### src/rtl/s_axi4l_arb_pkg.sv
// Shared types for the AXI4-Lite register-bank arbiter: FSM state encoding
// and the grant identifiers stored in last_grant.
package s_axi4l_arb_pkg;

  typedef enum logic [1:0] {
    IDLE    = 2'd0,
    RD      = 2'd1,
    RD_DATA = 2'd2,
    WR      = 2'd3
  } arb_state_t;

  localparam logic GNT_RD = 1'b0;
  localparam logic GNT_WR = 1'b1;

  // Bit positions inside the one-hot grant vector from rr_arb2
  localparam int GNT_BIT_RD = 0;
  localparam int GNT_BIT_WR = 1;

endpackage

### src/rtl/rr_arb2.sv
// Two-requester round-robin picker: on a tie the requester that did not win
// last time is chosen. Purely combinational; last_grant lives in the parent.
module rr_arb2
  import s_axi4l_arb_pkg::*;
(
  input  logic       i_req_rd,
  input  logic       i_req_wr,
  input  logic       i_last_grant,
  output logic [1:0] o_gnt
);

  always_comb begin
    o_gnt = 2'b00;
    if (i_req_rd && i_req_wr) begin
      if (i_last_grant == GNT_WR) o_gnt[GNT_BIT_RD] = 1'b1;
      else                        o_gnt[GNT_BIT_WR] = 1'b1;
    end else if (i_req_rd) begin
      o_gnt[GNT_BIT_RD] = 1'b1;
    end else if (i_req_wr) begin
      o_gnt[GNT_BIT_WR] = 1'b1;
    end
  end

endmodule

### src/rtl/s_axi4l_regbank_arbiter.sv
// Shares one single-port register bank between the AXI4-Lite read and write
// channels. Optional address range check: S_AXI4L_ARB_RANGE_CHECK_EN.
module s_axi4l_regbank_arbiter
  import s_axi4l_arb_pkg::*;
#(
  parameter int AXI_DATA_WIDTH = 32,
  parameter int AXI_ADDR_WIDTH = 4,
  parameter int AXI_STRB_WIDTH = AXI_DATA_WIDTH / 8,
  parameter int NUM_REGS       = 4
) (
  input  logic                      i_axi_clock,
  input  logic                      i_axi_reset,
  input  logic                      i_rd_req,
  input  logic [AXI_ADDR_WIDTH-1:0] i_rd_addr,
  output logic                      o_rd_gnt,
  output logic [AXI_DATA_WIDTH-1:0] o_rd_data,
  output logic                      o_rd_data_valid,
  output logic                      o_rd_err,
  input  logic                      i_wr_req,
  input  logic [AXI_ADDR_WIDTH-1:0] i_wr_addr,
  input  logic [AXI_DATA_WIDTH-1:0] i_wr_data,
  input  logic [AXI_STRB_WIDTH-1:0] i_wr_strb,
  output logic                      o_wr_gnt,
  output logic                      o_wr_done,
  output logic                      o_wr_err,
  output logic                      o_reg_en,
  output logic                      o_reg_we,
  output logic [AXI_ADDR_WIDTH-1:0] o_reg_addr,
  output logic [AXI_DATA_WIDTH-1:0] o_reg_wdata,
  output logic [AXI_STRB_WIDTH-1:0] o_reg_wstrb,
  input  logic [AXI_DATA_WIDTH-1:0] i_reg_rdata
);

  arb_state_t                r_state;
  arb_state_t                w_next_state;
  logic                      r_last_grant;
  logic [AXI_ADDR_WIDTH-1:0] r_addr;
  logic [AXI_DATA_WIDTH-1:0] r_wdata;
  logic [AXI_STRB_WIDTH-1:0] r_wstrb;
  logic [AXI_DATA_WIDTH-1:0] r_rd_data;
  logic                      r_rd_valid;
  logic                      r_rd_err;
  logic                      r_wr_done;
  logic                      r_wr_err;
  logic [1:0]                w_gnt;
  logic                      w_rd_gnt;
  logic                      w_wr_gnt;
  logic                      w_in_range;

  rr_arb2 u_rr_arb2 (
    .i_req_rd     (i_rd_req),
    .i_req_wr     (i_wr_req),
    .i_last_grant (r_last_grant),
    .o_gnt        (w_gnt)
  );

  // Requests are only honoured while the bank port is free
  assign w_rd_gnt = (r_state == IDLE) && w_gnt[GNT_BIT_RD];
  assign w_wr_gnt = (r_state == IDLE) && w_gnt[GNT_BIT_WR];

`ifdef S_AXI4L_ARB_RANGE_CHECK_EN
  assign w_in_range = int'(r_addr[AXI_ADDR_WIDTH-1:2]) < NUM_REGS;
`else
  assign w_in_range = 1'b1;
`endif

  always_ff @(posedge i_axi_clock) begin
    if (i_axi_reset) r_state <= IDLE;
    else             r_state <= w_next_state;
  end

  always_comb begin
    w_next_state = r_state;
    case (r_state)
      IDLE: begin
        if (w_rd_gnt)      w_next_state = RD;
        else if (w_wr_gnt) w_next_state = WR;
      end
      RD:      w_next_state = RD_DATA;
      RD_DATA: w_next_state = IDLE;
      WR:      w_next_state = IDLE;
      default: w_next_state = IDLE;
    endcase
  end

  // Bank port is driven only during RD/WR and stays all-zero otherwise
  always_comb begin
    o_rd_gnt    = 1'b0;
    o_wr_gnt    = 1'b0;
    o_reg_en    = 1'b0;
    o_reg_we    = 1'b0;
    o_reg_addr  = '0;
    o_reg_wdata = '0;
    o_reg_wstrb = '0;
    case (r_state)
      IDLE: begin
        o_rd_gnt = w_rd_gnt;
        o_wr_gnt = w_wr_gnt;
      end
      RD: begin
        if (w_in_range) begin
          o_reg_en   = 1'b1;
          o_reg_addr = r_addr;
        end
      end
      WR: begin
        if (w_in_range) begin
          o_reg_en    = 1'b1;
          o_reg_we    = 1'b1;
          o_reg_addr  = r_addr;
          o_reg_wdata = r_wdata;
          o_reg_wstrb = r_wstrb;
        end
      end
      default: ;
    endcase
  end

  always_ff @(posedge i_axi_clock) begin
    if (i_axi_reset) begin
      r_last_grant <= GNT_WR;
      r_addr       <= '0;
      r_wdata      <= '0;
      r_wstrb      <= '0;
      r_rd_data    <= '0;
      r_rd_valid   <= 1'b0;
      r_rd_err     <= 1'b0;
      r_wr_done    <= 1'b0;
      r_wr_err     <= 1'b0;
    end else begin
      r_rd_valid <= 1'b0;
      r_wr_done  <= 1'b0;
      r_wr_err   <= 1'b0;
      if (w_rd_gnt) begin
        r_addr       <= i_rd_addr;
        r_last_grant <= GNT_RD;
      end else if (w_wr_gnt) begin
        r_addr       <= i_wr_addr;
        r_wdata      <= i_wr_data;
        r_wstrb      <= i_wr_strb;
        r_last_grant <= GNT_WR;
      end
      if (r_state == RD_DATA) begin
        r_rd_data  <= w_in_range ? i_reg_rdata : '0;
        r_rd_err   <= !w_in_range;
        r_rd_valid <= 1'b1;
      end
      if (r_state == WR) begin
        r_wr_done <= 1'b1;
        r_wr_err  <= !w_in_range;
      end
    end
  end

  assign o_rd_data       = r_rd_data;
  assign o_rd_data_valid = r_rd_valid;
  assign o_rd_err        = r_rd_err;
  assign o_wr_done       = r_wr_done;
  assign o_wr_err        = r_wr_err;

endmodule

### config.mk
export PLATFORM = asap7
export DESIGN_NAME = s_axi4l_regbank_arbiter
export DESIGN_NICKNAME = d
export VERILOG_FILES = /design/src/rtl/s_axi4l_arb_pkg.sv /design/src/rtl/rr_arb2.sv /design/src/rtl/s_axi4l_regbank_arbiter.sv
export SDC_FILE = /design/constraint.sdc
export NUM_CORES = 1
export LEC_CHECK = 0
export BUFFER_PORTS_ARGS = -buffer_cell BUFx2_ASAP7_75t_R
export CAP_MARGIN = 20
export CORE_UTILIZATION = 49
export CORNER = BC
export CTS_CLUSTER_SIZE = 16
export DETAILED_ROUTE_END_ITERATION = 10
export PLACE_DENSITY = 0.93
export SETUP_SLACK_MARGIN = 50.0
export SLEW_MARGIN = 40
export SYNTH_ARGS = -nofsm -noshare
export SYNTH_HDL_FRONTEND = slang
export SYNTH_SLANG_ARGS = --single-unit
### constraint.sdc
# times in ps, capacitances in fF
create_clock -name i_axi_clock -period 250 [get_ports i_axi_clock]
set_clock_uncertainty 20 [all_clocks]
set_input_delay 12.5 -clock i_axi_clock [delete_from_list [all_inputs] [get_ports i_axi_clock]]
set_output_delay 12.5 -clock i_axi_clock [all_outputs]
set_load 5 [all_outputs]
Word-level counts from Yosys, hierarchy flattened
Cells that the tools add are included.
{ "totals": {"reg_bits": 77, "output_inout_bits": 80, "inputBits": 80, "elab_cells": 42} }
{ "classes": {"eq_ne": 4, "bitwise": 1, "n_mux": 21, "n_reduce_logical": 8} }
{ "ops": {"columns": ["op", "n"], "rows": [
  ["$mux W32", 1],
  ["$mux W4", 4],
  ["$mux W1", 12],
  ["$mux W2", 3],
  ["$pmux W2 S3", 1],
  ["$eq A2 B2 Y1 const B", 2],
  ["$reduce_or A2 Y1", 2],
  ["$logic_and A1 B1 Y1", 3],
  ["$ne A3 B3 Y1 const B", 1],
  ["$eq A2 B1 Y1 const B", 1],
  ["$logic_not A2 Y1", 1],
  ["$reduce_and A2 Y1", 1],
  ["$reduce_bool A2 Y1", 1],
  ["$not A1 Y1", 1]
]} }

Logic depth before layout (Yosys ltp)
Gate-level depths: netlist of the first run.
{ "depth": {"ltp_word": 7, "depth_mapped": 6, "depth_no_buf": 5} }

Hierarchy
From an unflattened synthesis of the first run, not the netlist that was laid out.
{ "unflattened": {"cells_unflattened": 411, "area_unflattened_um2": 52.007} }
{ "by_module_without_submodules": {"columns": ["module", "seq_area_each_um2", "cells_per_inst", "area_each_um2", "n_inst"], "rows": [
  ["s_axi4l_regbank_arbiter", 22.453, 408, 51.730, 1],
  ["rr_arb2", 0.000, 3, 0.277, 1]
]} }

Worst setup path before layout of the first run
Ideal clock, no wire load.
{ "synth_path": {"kind": "reg-to-output", "startpoint": "reg r_state[1]", "endpoint": "out o_reg_wdata[12]", "n_path_buf": 2, "stages_incl_launch_ff": 5, "required_time_ps": 217.5, "setup_slack_ps": 59.0, "t_arrival_ps": 158.5, "cell_sequence": "DFFHQNx1 -> OR2x2 -> BUFx2 -> BUFx2 -> NOR2x1"} }
{ "synth_via": {"elab_chain_len": 2} }
{ "synth_lines": {"columns": ["item", "line_no", "rtl"], "rows": [
  ["start, declared", "s_axi4l_regbank_arbiter.sv:34", "arb_state_t r_state;"],
  ["start signal, assigned", "s_axi4l_regbank_arbiter.sv:69", "else r_state <= w_next_state;"],
  ["$eq A2 B2 Y1", "s_axi4l_regbank_arbiter.sv:95", "case (r_state)"],
  ["$mux W32", "s_axi4l_regbank_arbiter.sv:95", null],
  ["end, declared", "s_axi4l_regbank_arbiter.sv:29", "output logic [AXI_DATA_WIDTH-1:0] o_reg_wdata,"]
]} }
No other way between the ends.

Worst setup path after layout of the first run
{ "layout_path": {"startpoint": "reg r_state[0]", "endpoint": "out o_reg_wdata[13]"} }
Same word-level chain as after synthesis.

==> results.json, run 1 <==
{
  "synth_area_um2": 47.3,
  "nets": 883,
  "port_buffers": 157,
  "cts_root_buf": "BUFx2",
  "grt_pass1_vias": 4615,
  "viasPerCell": 6.47,
  "cp_max_fo": 10,
  "power.leakage_nw": 59.3,
  "clock-sinks": 77,
  "irDropWorstVdd_uv": 5760,
  "grt_use_total": 0.122,
  "fin_crit_ps": 232,
  "worst_pin_slew_ps": 83.5,
  "ant_nets": 0,
  "drcViolationCount": 0,
  "cts.clk_slew.worst_paths_ps": 32,
  "critPathKind": "reg -> out",
  "fmax_mhz": 4310,
  "rsz0062_at_grt": "true",
  "power-per-cell-area_nw_per_um2": 14700,
  "wl_m4_um": 228,
  "status": "finished with violations",
  "wl_per_cell_um": 2.32,
  "required_ps": 218,
  "arrival_ps": 199,
  "synth_seq_cells": 77,
  "start_util": 0.498,
  "grt_start_max_net_pins": 59,
  "seq_area_frac_synth": 0.474,
  "num_antenna_cells": 0,
  "first_iter_violations": 103,
  "wl_m3_um": 1090,
  "setup_viol": 0,
  "gp_congestion": 0.548,
  "setup_tns_ps": 0,
  "grt_overflow": 0,
  "numCtsBuffers": 9,
  "ff2ff_setup_slack_ps": 22,
  "grt_pass1_wl_um": 2140,
  "vias": 5672,
  "failed_checks": "hold timing",
  "ys_types": 19,
  "cts_tree": "done",
  "place_inst": 564,
  "syn_avg_cell_area_um2": 0.132,
  "area_growth_pct": 85.3,
  "routed_wl_um": 2030,
  "clockBufferDepth": 2,
  "dieArea_um2": 140,
  "final_hold_viol_count": 18,
  "dp_hpwl_um": 809,
  "htree_levels": 3,
  "synth_cells": 358,
  "endpoint_kind": "primary output",
  "insertion_delay_ps": 50,
  "slew_headroom": 0.739,
  "drive_gt1_frac": 0.728,
  "die_h_um": 11.8,
  "min_path_type": "in -> reg",
  "drv_slew": 0,
  "ys_warn_count": 1,
  "core-area_um2": 95.0,
  "ioPinCount": 160,
  "fin_crit_sh": 0.928,
  "die_w_um": 11.8,
  "drt-m2-wl_um": 554,
  "drv_cap": 0,
  "hold_slack_ps": -13.6,
  "start_kind": "flip-flop",
  "rows": 36,
  "finalNonFillerCells": 877,
  "drtPass1Iterations": 4
}
## cell usage in the layout (no fill, tap or decap)
cell / synthesis / final
AO211x2: 1 / 1
NAND2x2: 1 / 19
BUFx16f: 0 / 1
BUFx6f: 1 / 16
INVx2: 1 / 2
OA22x2: 3 / 3
INVx3: 0 / 2
BUFx3: 5 / 54
NAND2x1: 40 / 22
INVx1: 45 / 43
BUFx4: 0 / 2
BUFx10: 0 / 1
AO221x1: 2 / 2
DFFHQNx2: 0 / 1
NOR2x1: 41 / 37
NOR2x2: 0 / 4
AND3x1: 4 / 4
BUFx12f: 0 / 9
AOI21x1: 1 / 1
OR2x6: 0 / 1
BUFx2: 27 / 390
OA211x2: 74 / 74
AND2x2: 1 / 1
BUFx12: 0 / 1
AO21x1: 32 / 32
BUFx4f: 0 / 4
DFFHQNx1: 77 / 76
TIELOx1: 1 / 2
## final cells by class
cell class / count / area, um^2
Clock inverter: 1 / 0.0729
Timing Repair Buffer: 466 / 38.2
Multi-Input combinational cell: 201 / 21.6
Clock buffer: 12 / 1.12
Tap cell: 72 / 2.10
Sequential cell: 77 / 22.5
Tie cell: 2 / 0.0875
Fill cell: 234 / 7.29
Inverter: 46 / 2.07
## stage by stage
stage          setup slack (ps)  power [mW]  utilization  cell area [um^2]
6_report                   18.0        1.29        0.923              87.7
5_1_grt                    15.0        1.31        0.923              87.7
4_1_cts                    30.8        1.15        0.760              72.2
3_5_place_dp               37.2       0.854        0.627              59.6
3_3_place_gp               42.1       0.849        0.627              59.6
2_1_floorplan              59.0       0.787            -              47.4
## registers in the layout, summed over array words and instances, names as in the netlist
name	count
o_rd_data	32
r_wdata	32
r_addr	4
r_wstrb	4
r_state	2
o_rd_data_valid	1
o_wr_done	1
r_last_grant	1
## critical path: stages, from the launching register on
cell and delay (ps):
DFFHQNx1 49, BUFx10 22, OR2x6 23, BUFx16f 19, NOR2x1 11, BUFx3 18
## cells in the mapped netlist, drive strengths merged
library cell / count / area share
NAND2: 41 / 0.077
OA211: 74 / 0.18
AND3: 4 / 0.0074
OA22: 3 / 0.0092
TIELO: 1 / 0.00092
INV: 46 / 0.043
BUF: 33 / 0.054
AO221: 2 / 0.0062
AND2: 1 / 0.0018
NOR2: 41 / 0.076
AO211: 1 / 0.0049
DFFHQN: 77 / 0.47
AOI21: 1 / 0.0025
AO21: 32 / 0.059
OR2: 1 / 0.0018
## path summary, 6_finish.rpt
kind | depth (start not counted) | end | start
min reg2reg | 2 | r_wdata[18]$_SDFFE_PP0P_ | r_wdata[18]$_SDFFE_PP0P_
min | 4 | r_addr[3]$_SDFFE_PP0P_ | i_rd_addr[3]
max reg2reg | 10 | r_wdata[5]$_SDFFE_PP0P_ | r_state[0]$_SDFFE_PP0P_
max | 5 | o_reg_wdata[13] | r_state[0]$_SDFFE_PP0P_
## power breakdown
| part | leakage [nW] | switching (mW) | total (mW) | internal, mW |
|---|---|---|---|---|
| Clock | 0.843 | 0.165 | 0.261 | 0.0965 |
| Combinational | 45.9 | 0.207 | 0.464 | 0.257 |
| Sequential | 12.5 | 0.0369 | 0.566 | 0.529 |
| Total | 59.3 | 0.408 | 1.29 | 0.882 |
## routing by layer
metal / global-route usage / vias up
M5: 0.0675 / 2
M1: - / 2081
M4: 0.0323 / 168
M2: 0.227 / 2851
M6: 0 / 0
M7: 0 / -
M3: 0.266 / 570
## repair_timing
action,in CTS,in global routing
hold endpoints to repair,76,76
gates cloned,5,7
setup buffers,7,12
gates resized for setup,54,71
hold buffers,121,148
pin swaps,2,1
endpoints found under the setup margin,102,98
## logic make-up (layout without fill, tap and decap cells)
kind of cell           after synthesis  count (layout)  share of synthesized area
flip-flops                          77              77                      0.474
other                                1               2                   0.000924
AO/OA/AOI/OAI                      113             113                      0.264
buffers and inverters               79             525                     0.0967
AND/OR/NAND/NOR                     88              88                      0.164
Note: power is estimated with default switching activity, not from simulation.
==> inputs of run 2 (changes only) <==
--- a/config.mk
+++ b/config.mk
@@ -12,6 +12,7 @@
 export CTS_CLUSTER_SIZE = 16
 export DETAILED_ROUTE_END_ITERATION = 10
 export PLACE_DENSITY = 0.93
+export RECOVER_POWER = 100
 export SETUP_SLACK_MARGIN = 50.0
 export SLEW_MARGIN = 40
 export SYNTH_ARGS = -nofsm -noshare
==> run 2 against run 1 <==
  * Critical path depth increased by 5
  * Critical endpoint is now r_wdata[5]$_SDFFE_PP0P_
  * Fmax decreased by 3.9%
  * Cell area decreased by 2.2%
  * Setup slack got worse by 9.5 ps
  * Combinational power decreased by 4.7%
  * Global-route usage unchanged
  * Flip-flop and latch count unchanged
  * The run still ends with hold timing unresolved
  * Count of clock-buffer cells in the layout unchanged
==> results.json, run 2 (same netlist as run 1, synthesis figures left out) <==
{
  "insertion_delay_ps": 50,
  "endpoint_kind": "flip-flop",
  "grt_overflow": 0,
  "cp_max_fo": 6,
  "grt_start_max_net_pins": 59,
  "cpMaxStageDelayCell": "DFFHQNx1",
  "rsz0062_at_grt": "true",
  "grtUsagem2": 0.227,
  "dieArea_um2": 140,
  "hold_start": "i_rd_addr[2]",
  "power-per-cell-area_nw_per_um2": 14800,
  "arrival_ps": 262,
  "fin_crit_ps": 241,
  "routed_wl_um": 2040,
  "vias": 5718,
  "fmax_mhz": 4140,
  "grt_most_used_layer": "M3",
  "setup_tns_ps": 0,
  "numCtsBuffers": 9,
  "start_util": 0.498,
  "port_buffers": 157,
  "cp_common_cell": "BUFx2",
  "area_growth_pct": 81.2,
  "slew_headroom": 0.568,
  "critPathKind": "reg -> reg",
  "nets": 883,
  "start_kind": "flip-flop",
  "num_antenna_cells": 0,
  "grt_pass1_wl_um": 2140,
  "hold_slack_ps": -13.6,
  "setup_viol": 0,
  "drv_slew": 0,
  "clockBufferDepth": 2,
  "finalNonFillerCells": 877,
  "clock-sinks": 77,
  "dp_hpwl_um": 809,
  "final_cell_mix": "412 x BUFx2, 76 x DFFHQNx1, 74 x OA211x2",
  "nFillCells": 277,
  "drtPass1Iterations": 4,
  "wl_per_cell_um": 2.32,
  "min_path_type": "in -> reg",
  "drive_gt1_frac": 0.728,
  "rows": 36,
  "viasPerCell": 6.52,
  "drcViolationCount": 0,
  "die_w_um": 11.8,
  "final_hold_viol_count": 18,
  "ff2ff_setup_slack_ps": 9,
  "first_iter_violations": 108,
  "fin_crit_sh": 0.966,
  "gp_congestion": 0.548,
  "grt_use_total": 0.122,
  "place_inst": 564,
  "startpoint": "r_state[0]$_SDFFE_PP0P_",
  "required_ps": 270,
  "area.sequential_um2": 22.5,
  "irDropWorstVdd_uv": 5700,
  "drv_cap": 0,
  "cp_slowest_stage_delay_ps": 47,
  "grt_pass1_vias": 4615,
  "final_common_cell": "BUFx2",
  "cts_root_buf": "BUFx2",
  "cp_cell_sequence": "BUFx2, BUFx2, NAND2x2, AO211x2, BUFx2, BUFx2, BUFx2, NAND2x1, OA211x2, BUFx2",
  "m4_usage": 0.0323,
  "worst_pin_slew_ps": 138,
  "r2r_start": "r_state[0]$_SDFFE_PP0P_",
  "m3_usage": 0.266,
  "ant_nets": 0,
  "power.leakage_nw": 55.7,
  "multi_input_area_um2": 21.6,
  "failed_checks": "hold timing",
  "status": "finished with violations",
  "core-area_um2": 95.0,
  "htree_levels": 3,
  "cts_tree": "done",
  "cts.clk_slew.worst_paths_ps": 33,
  "ioPinCount": 160,
  "die_h_um": 11.8
}
run 2: routing by layer:
layer | part of all wire | wire length [um] | vias to the layer above
M7 | 0 | 0 | -
M6 | 0 | 0 | 0
M2 | 0.27 | 541 | 2865
M3 | 0.53 | 1090 | 598
M5 | 0.081 | 166 | 6
M1 | - | - | 2081
M4 | 0.12 | 242 | 168
run 2: final timing paths:
kind                                            endpoint  cells past startpoint
worst max register to register   r_wdata[5]$_SDFFE_PP0P_                     10
worst max-delay path             r_wdata[5]$_SDFFE_PP0P_                     10
worst min register to register  r_wdata[18]$_SDFFE_PP0P_                      2
worst min-delay path              r_addr[2]$_SDFFE_PP0P_                      4
run 2: worst max-delay path, delay by kind of cell (launching register included):
kind,cells,cell delay [ps]
buffers and inverters,6,106
AOI/OAI and AO/OA,2,39
and+or+nand+nor,2,17
DFF,1,47
run 2: per-stage QoR:
stage          hold slack, ps  worst slack [ps]   util  area [um^2]  power [mW]
3_5_place_dp             3.04              37.2  0.627         59.6       0.854
6_report                -13.6              8.55  0.903         85.8        1.27
3_3_place_gp             3.03              42.1  0.627         59.6       0.849
2_1_floorplan           -11.1              59.0      -         47.4       0.787
4_1_cts                 -36.3              30.8  0.760         72.2        1.15
5_1_grt                 -15.7              7.46  0.903         85.8        1.29
run 2: timing repair:
item | in CTS | in global routing
endpoints found under the setup margin | 102 | 98
hold endpoints to repair | 76 | 76
hold buffers | 121 | 148
pin swaps | 2 | 1
resized for setup | 54 | 71
setup buffers | 7 | 12
gates cloned | 5 | 7
run 2: final cells by class:
type | count | share of cell area
clock buffers | 12 | 0.0131
clock inverters | 1 | 0.000850
inverters | 46 | 0.0241
tie cells | 2 | 0.00102
multi-input cells | 201 | 0.252
repair buffers | 466 | 0.422
well taps | 72 | 0.0245
flip-flops and latches | 77 | 0.262
run 2: power breakdown:
part	internal (mW)	leakage [nW]	switching [mW]	total [mW]
clock	0.0964	0.843	0.165	0.261
combinational	0.238	42.3	0.203	0.442
sequential	0.529	12.5	0.0367	0.565
total	0.864	55.7	0.405	1.27
==> inputs of run 3 (changes only) <==
--- a/config.mk
+++ b/config.mk
@@ -5,13 +5,14 @@
 export SDC_FILE = /design/constraint.sdc
 export NUM_CORES = 1
 export LEC_CHECK = 0
-export BUFFER_PORTS_ARGS = -buffer_cell BUFx2_ASAP7_75t_R
+export ABC_AREA = 1
+export BUFFER_PORTS_ARGS = -buffer_cell BUFx4_ASAP7_75t_R
 export CAP_MARGIN = 20
-export CORE_UTILIZATION = 49
+export CORE_UTILIZATION = 45
 export CORNER = BC
 export CTS_CLUSTER_SIZE = 16
 export DETAILED_ROUTE_END_ITERATION = 10
-export PLACE_DENSITY = 0.93
+export PLACE_DENSITY = 0.9
 export RECOVER_POWER = 100
 export SETUP_SLACK_MARGIN = 50.0
 export SLEW_MARGIN = 40
==> constraint.sdc (replaced) <==
# times in ps, capacitances in fF
create_clock -name i_axi_clock -period 220 [get_ports i_axi_clock]
set_clock_uncertainty 20 [all_clocks]
set_input_delay 11 -clock i_axi_clock [delete_from_list [all_inputs] [get_ports i_axi_clock]]
set_output_delay 11 -clock i_axi_clock [all_outputs]
set_load 5 [all_outputs]
==> run 3 against run 2 <==
  * The flow now finishes without violations
  * Clock power is 68% higher
  * Die area is 16% higher
  * Via count is 0.38% lower
  * Register-to-register slack better by 12 ps
  * Non-clock buffer count is 17 higher
  * Flip-flop and latch count stayed put
  * Routed wire length is 6.3% lower
  * Critical path depth is 5 lower
  * Count of clock-buffer cells in the layout is 3 higher
  * Sequential share of layout area is 3.3 points lower
  * Total power is 39% higher
  * Global-route usage is 1.2 points lower
  * Critical path type is now reg -> out
  * Critical endpoint is now o_reg_wdata[1]
  * Largest power group unchanged
==> results.json, run 3 <==
{
  "area_growth_pct": 89.5,
  "total_power_mw": 1.76,
  "power-per-cell-area_nw_per_um2": 17900,
  "drtPass1Iterations": 4,
  "gp_congestion": 0.519,
  "clockPowerShare": 0.249,
  "setup_tns_ps": 0,
  "synthAdderAreaFrac": 0,
  "rows": 39,
  "drive_gt1_frac": 0.672,
  "clock-sinks": 77,
  "cts_root_buf": "BUFx4",
  "cp_max_fo": 10,
  "final_cell_mix": "266 x BUFx2, 159 x BUFx4, 81 x INVx1",
  "clockBufferDepth": 2,
  "insertion_delay_ps": 47,
  "p_comb_frac": 0.371,
  "yosys.area.top_type": "DFFHQNx1",
  "vias": 5696,
  "grt_pass1_vias": 4837,
  "synthTopCellsByArea": "DFFHQNx1 43%, OAI21x1 9.4%, AOI21x1 9.2%",
  "ys_types": 21,
  "synth_area_um2": 51.8,
  "hold_depth": 6,
  "worst_pin_slew_ps": 87.5,
  "numCtsBuffers": 9,
  "final_common_cell": "BUFx2",
  "ant_nets": 0,
  "reg2reg_depth": 7,
  "r2r_end": "o_rd_data[18]$_SDFFE_PP0P_",
  "synth_compound_area_frac": 0.266,
  "dieArea_um2": 162,
  "synth_seq_cells": 77,
  "required_ps": 189,
  "routed_wl_um": 1910,
  "ioPinCount": 160,
  "die_w_um": 12.7,
  "p_sw_frac": 0.305,
  "grt_overflow": 0,
  "min_path_type": "in -> reg",
  "arrival_ps": 184,
  "net-switching-power_mw": 0.536,
  "r2r_start": "r_state[0]$_SDFFE_PP0P_",
  "status": "finished, final reports clean",
  "grt_pass1_wl_um": 2310,
  "fmax_mhz": 4660,
  "synth_most_common_cell": "INVx1",
  "synth_commonest_cells": "86 x INVx1, 77 x DFFHQNx1, 42 x OAI21x1, 41 x AOI21x1, 38 x AND2x2",
  "final_hold_viol_count": 0,
  "cts_tree": "done",
  "yosys.area_share.xor_xnor": 0,
  "slew_headroom": 0.726,
  "ff2ff_setup_slack_ps": 21,
  "synth_top_area_share": 0.433,
  "synth_cells": 407,
  "synthSimpleGateAreaFrac": 0.168,
  "ys_warn_count": 1,
  "first_iter_violations": 67,
  "cts.clk_slew.worst_paths_ps": 20,
  "grt_start_max_net_pins": 44,
  "drv_slew": 0,
  "endpoint_kind": "primary output",
  "die_h_um": 12.7,
  "seq_area_frac_synth": 0.433,
  "nFillCells": 357,
  "wl_per_cell_um": 2.00,
  "startpoint": "r_state[0]$_SDFFE_PP0P_",
  "rsz0062_at_grt": "true",
  "internal_power_mw": 1.22,
  "num_antenna_cells": 0,
  "htree_levels": 3,
  "start_kind": "flip-flop",
  "setup_viol": 0,
  "drv_cap": 0,
  "synth_top_flop_cell": "DFFHQNx1",
  "fin_crit_ps": 215,
  "drcViolationCount": 0,
  "viasPerCell": 5.96,
  "synth_comb_area_leader": "compound AO/OA/AOI/OAI gates",
  "async_reset_ff_frac": 0,
  "start_util": 0.460,
  "min_to": "r_wdata[29]$_SDFFE_PP0P_",
  "port_buffers": 157,
  "syn_avg_cell_area_um2": 0.127,
  "core-area_um2": 113,
  "power.leakage_nw": 66.5,
  "dp_hpwl_um": 889,
  "irDropWorstVdd_uv": 8610,
  "seqPwrFrac": 0.380,
  "hold_start": "i_wr_data[29]",
  "grt_use_total": 0.110,
  "critPathKind": "reg -> out",
  "fin_crit_sh": 0.975,
  "nets": 952
}
==> run 3: how the worst max path moves through the flow <==
stage,end,slack (ps),cells past startpoint
after floorplan,r_wdata[5]$_SDFFE_PP0P_,39,8
after global placement,o_reg_wdata[11],25,5
after detailed placement,o_reg_wdata[5],24,5
after CTS,o_reg_wdata[17],11,5
after global routing,o_reg_wdata[1],0.7,5
final,o_reg_wdata[1],5,5
==> run 3: what timing repair did <==
action	CTS	global route
hold buffers	137	125
setup buffers	27	10
gates resized for setup	58	48
endpoints found under the setup margin	90	116
gates cloned	11	4
pin swaps	28	11
endpoints found under the hold margin	76	76
==> run 3: kinds of logic (layout without fill, tap and decap cells) <==
family	Yosys count	after routing
compound gates	119	119
buf+inv	117	586
flops	77	77
other cells	1	2
simple gates	93	93
==> run 3: area by class of cell <==
cell class              count  area [um^2]  share of cell area
clock buffers              15         2.08              0.0212
clock inverters             1       0.0729            0.000742
inverters                  87         3.97              0.0404
multi-input cells         212         23.1               0.235
flip-flops and latches     77         22.5               0.228
well taps                  78         2.27              0.0231
tie cells                   2       0.0875            0.000890
repair buffers            483         44.3               0.450
==> run 3: layer usage <==
layer | vias up | GRT usage | routed length (um)
M7 | - | 0 | 0
M6 | 0 | 0 | 0
M5 | 0 | 0.0613 | 154
M4 | 149 | 0.0298 | 142
M3 | 402 | 0.234 | 1050
M2 | 2954 | 0.213 | 563
M1 | 2191 | - | -
==> run 3: worst max-delay path: stages, from the launching register on <==
cell and delay (ps):
DFFHQNx1 44, BUFx6f 16, NOR2x2 13, BUFx10 22, AND2x2 17, BUFx4 21
==> run 3: per-stage QoR <==
step | std cells | util | hold slack (ps) | instance area (um^2) | setup slack, ps
detailed placement | 625 | 0.610 | 8.60 | 68.7 | 24.4
floorplan | 408 | - | -12.6 | 52.1 | 38.7
finish | 955 | 0.873 | 0.380 | 98.3 | 5.47
CTS | 816 | 0.768 | -33.0 | 86.4 | 10.6
global placement | 625 | 0.610 | 8.47 | 68.7 | 25.0
global route | 955 | 0.873 | -0.369 | 98.3 | 0.658
==> run 3: power by group through the flow <==
stage               Clock (mW)  Combinational (mW)  Sequential [mW]
floorplan                    0               0.291            0.680
global placement             0               0.400            0.683
detailed placement           0               0.405            0.685
CTS                      0.431               0.545            0.664
global route             0.448               0.672            0.671
finish                   0.438               0.653            0.668
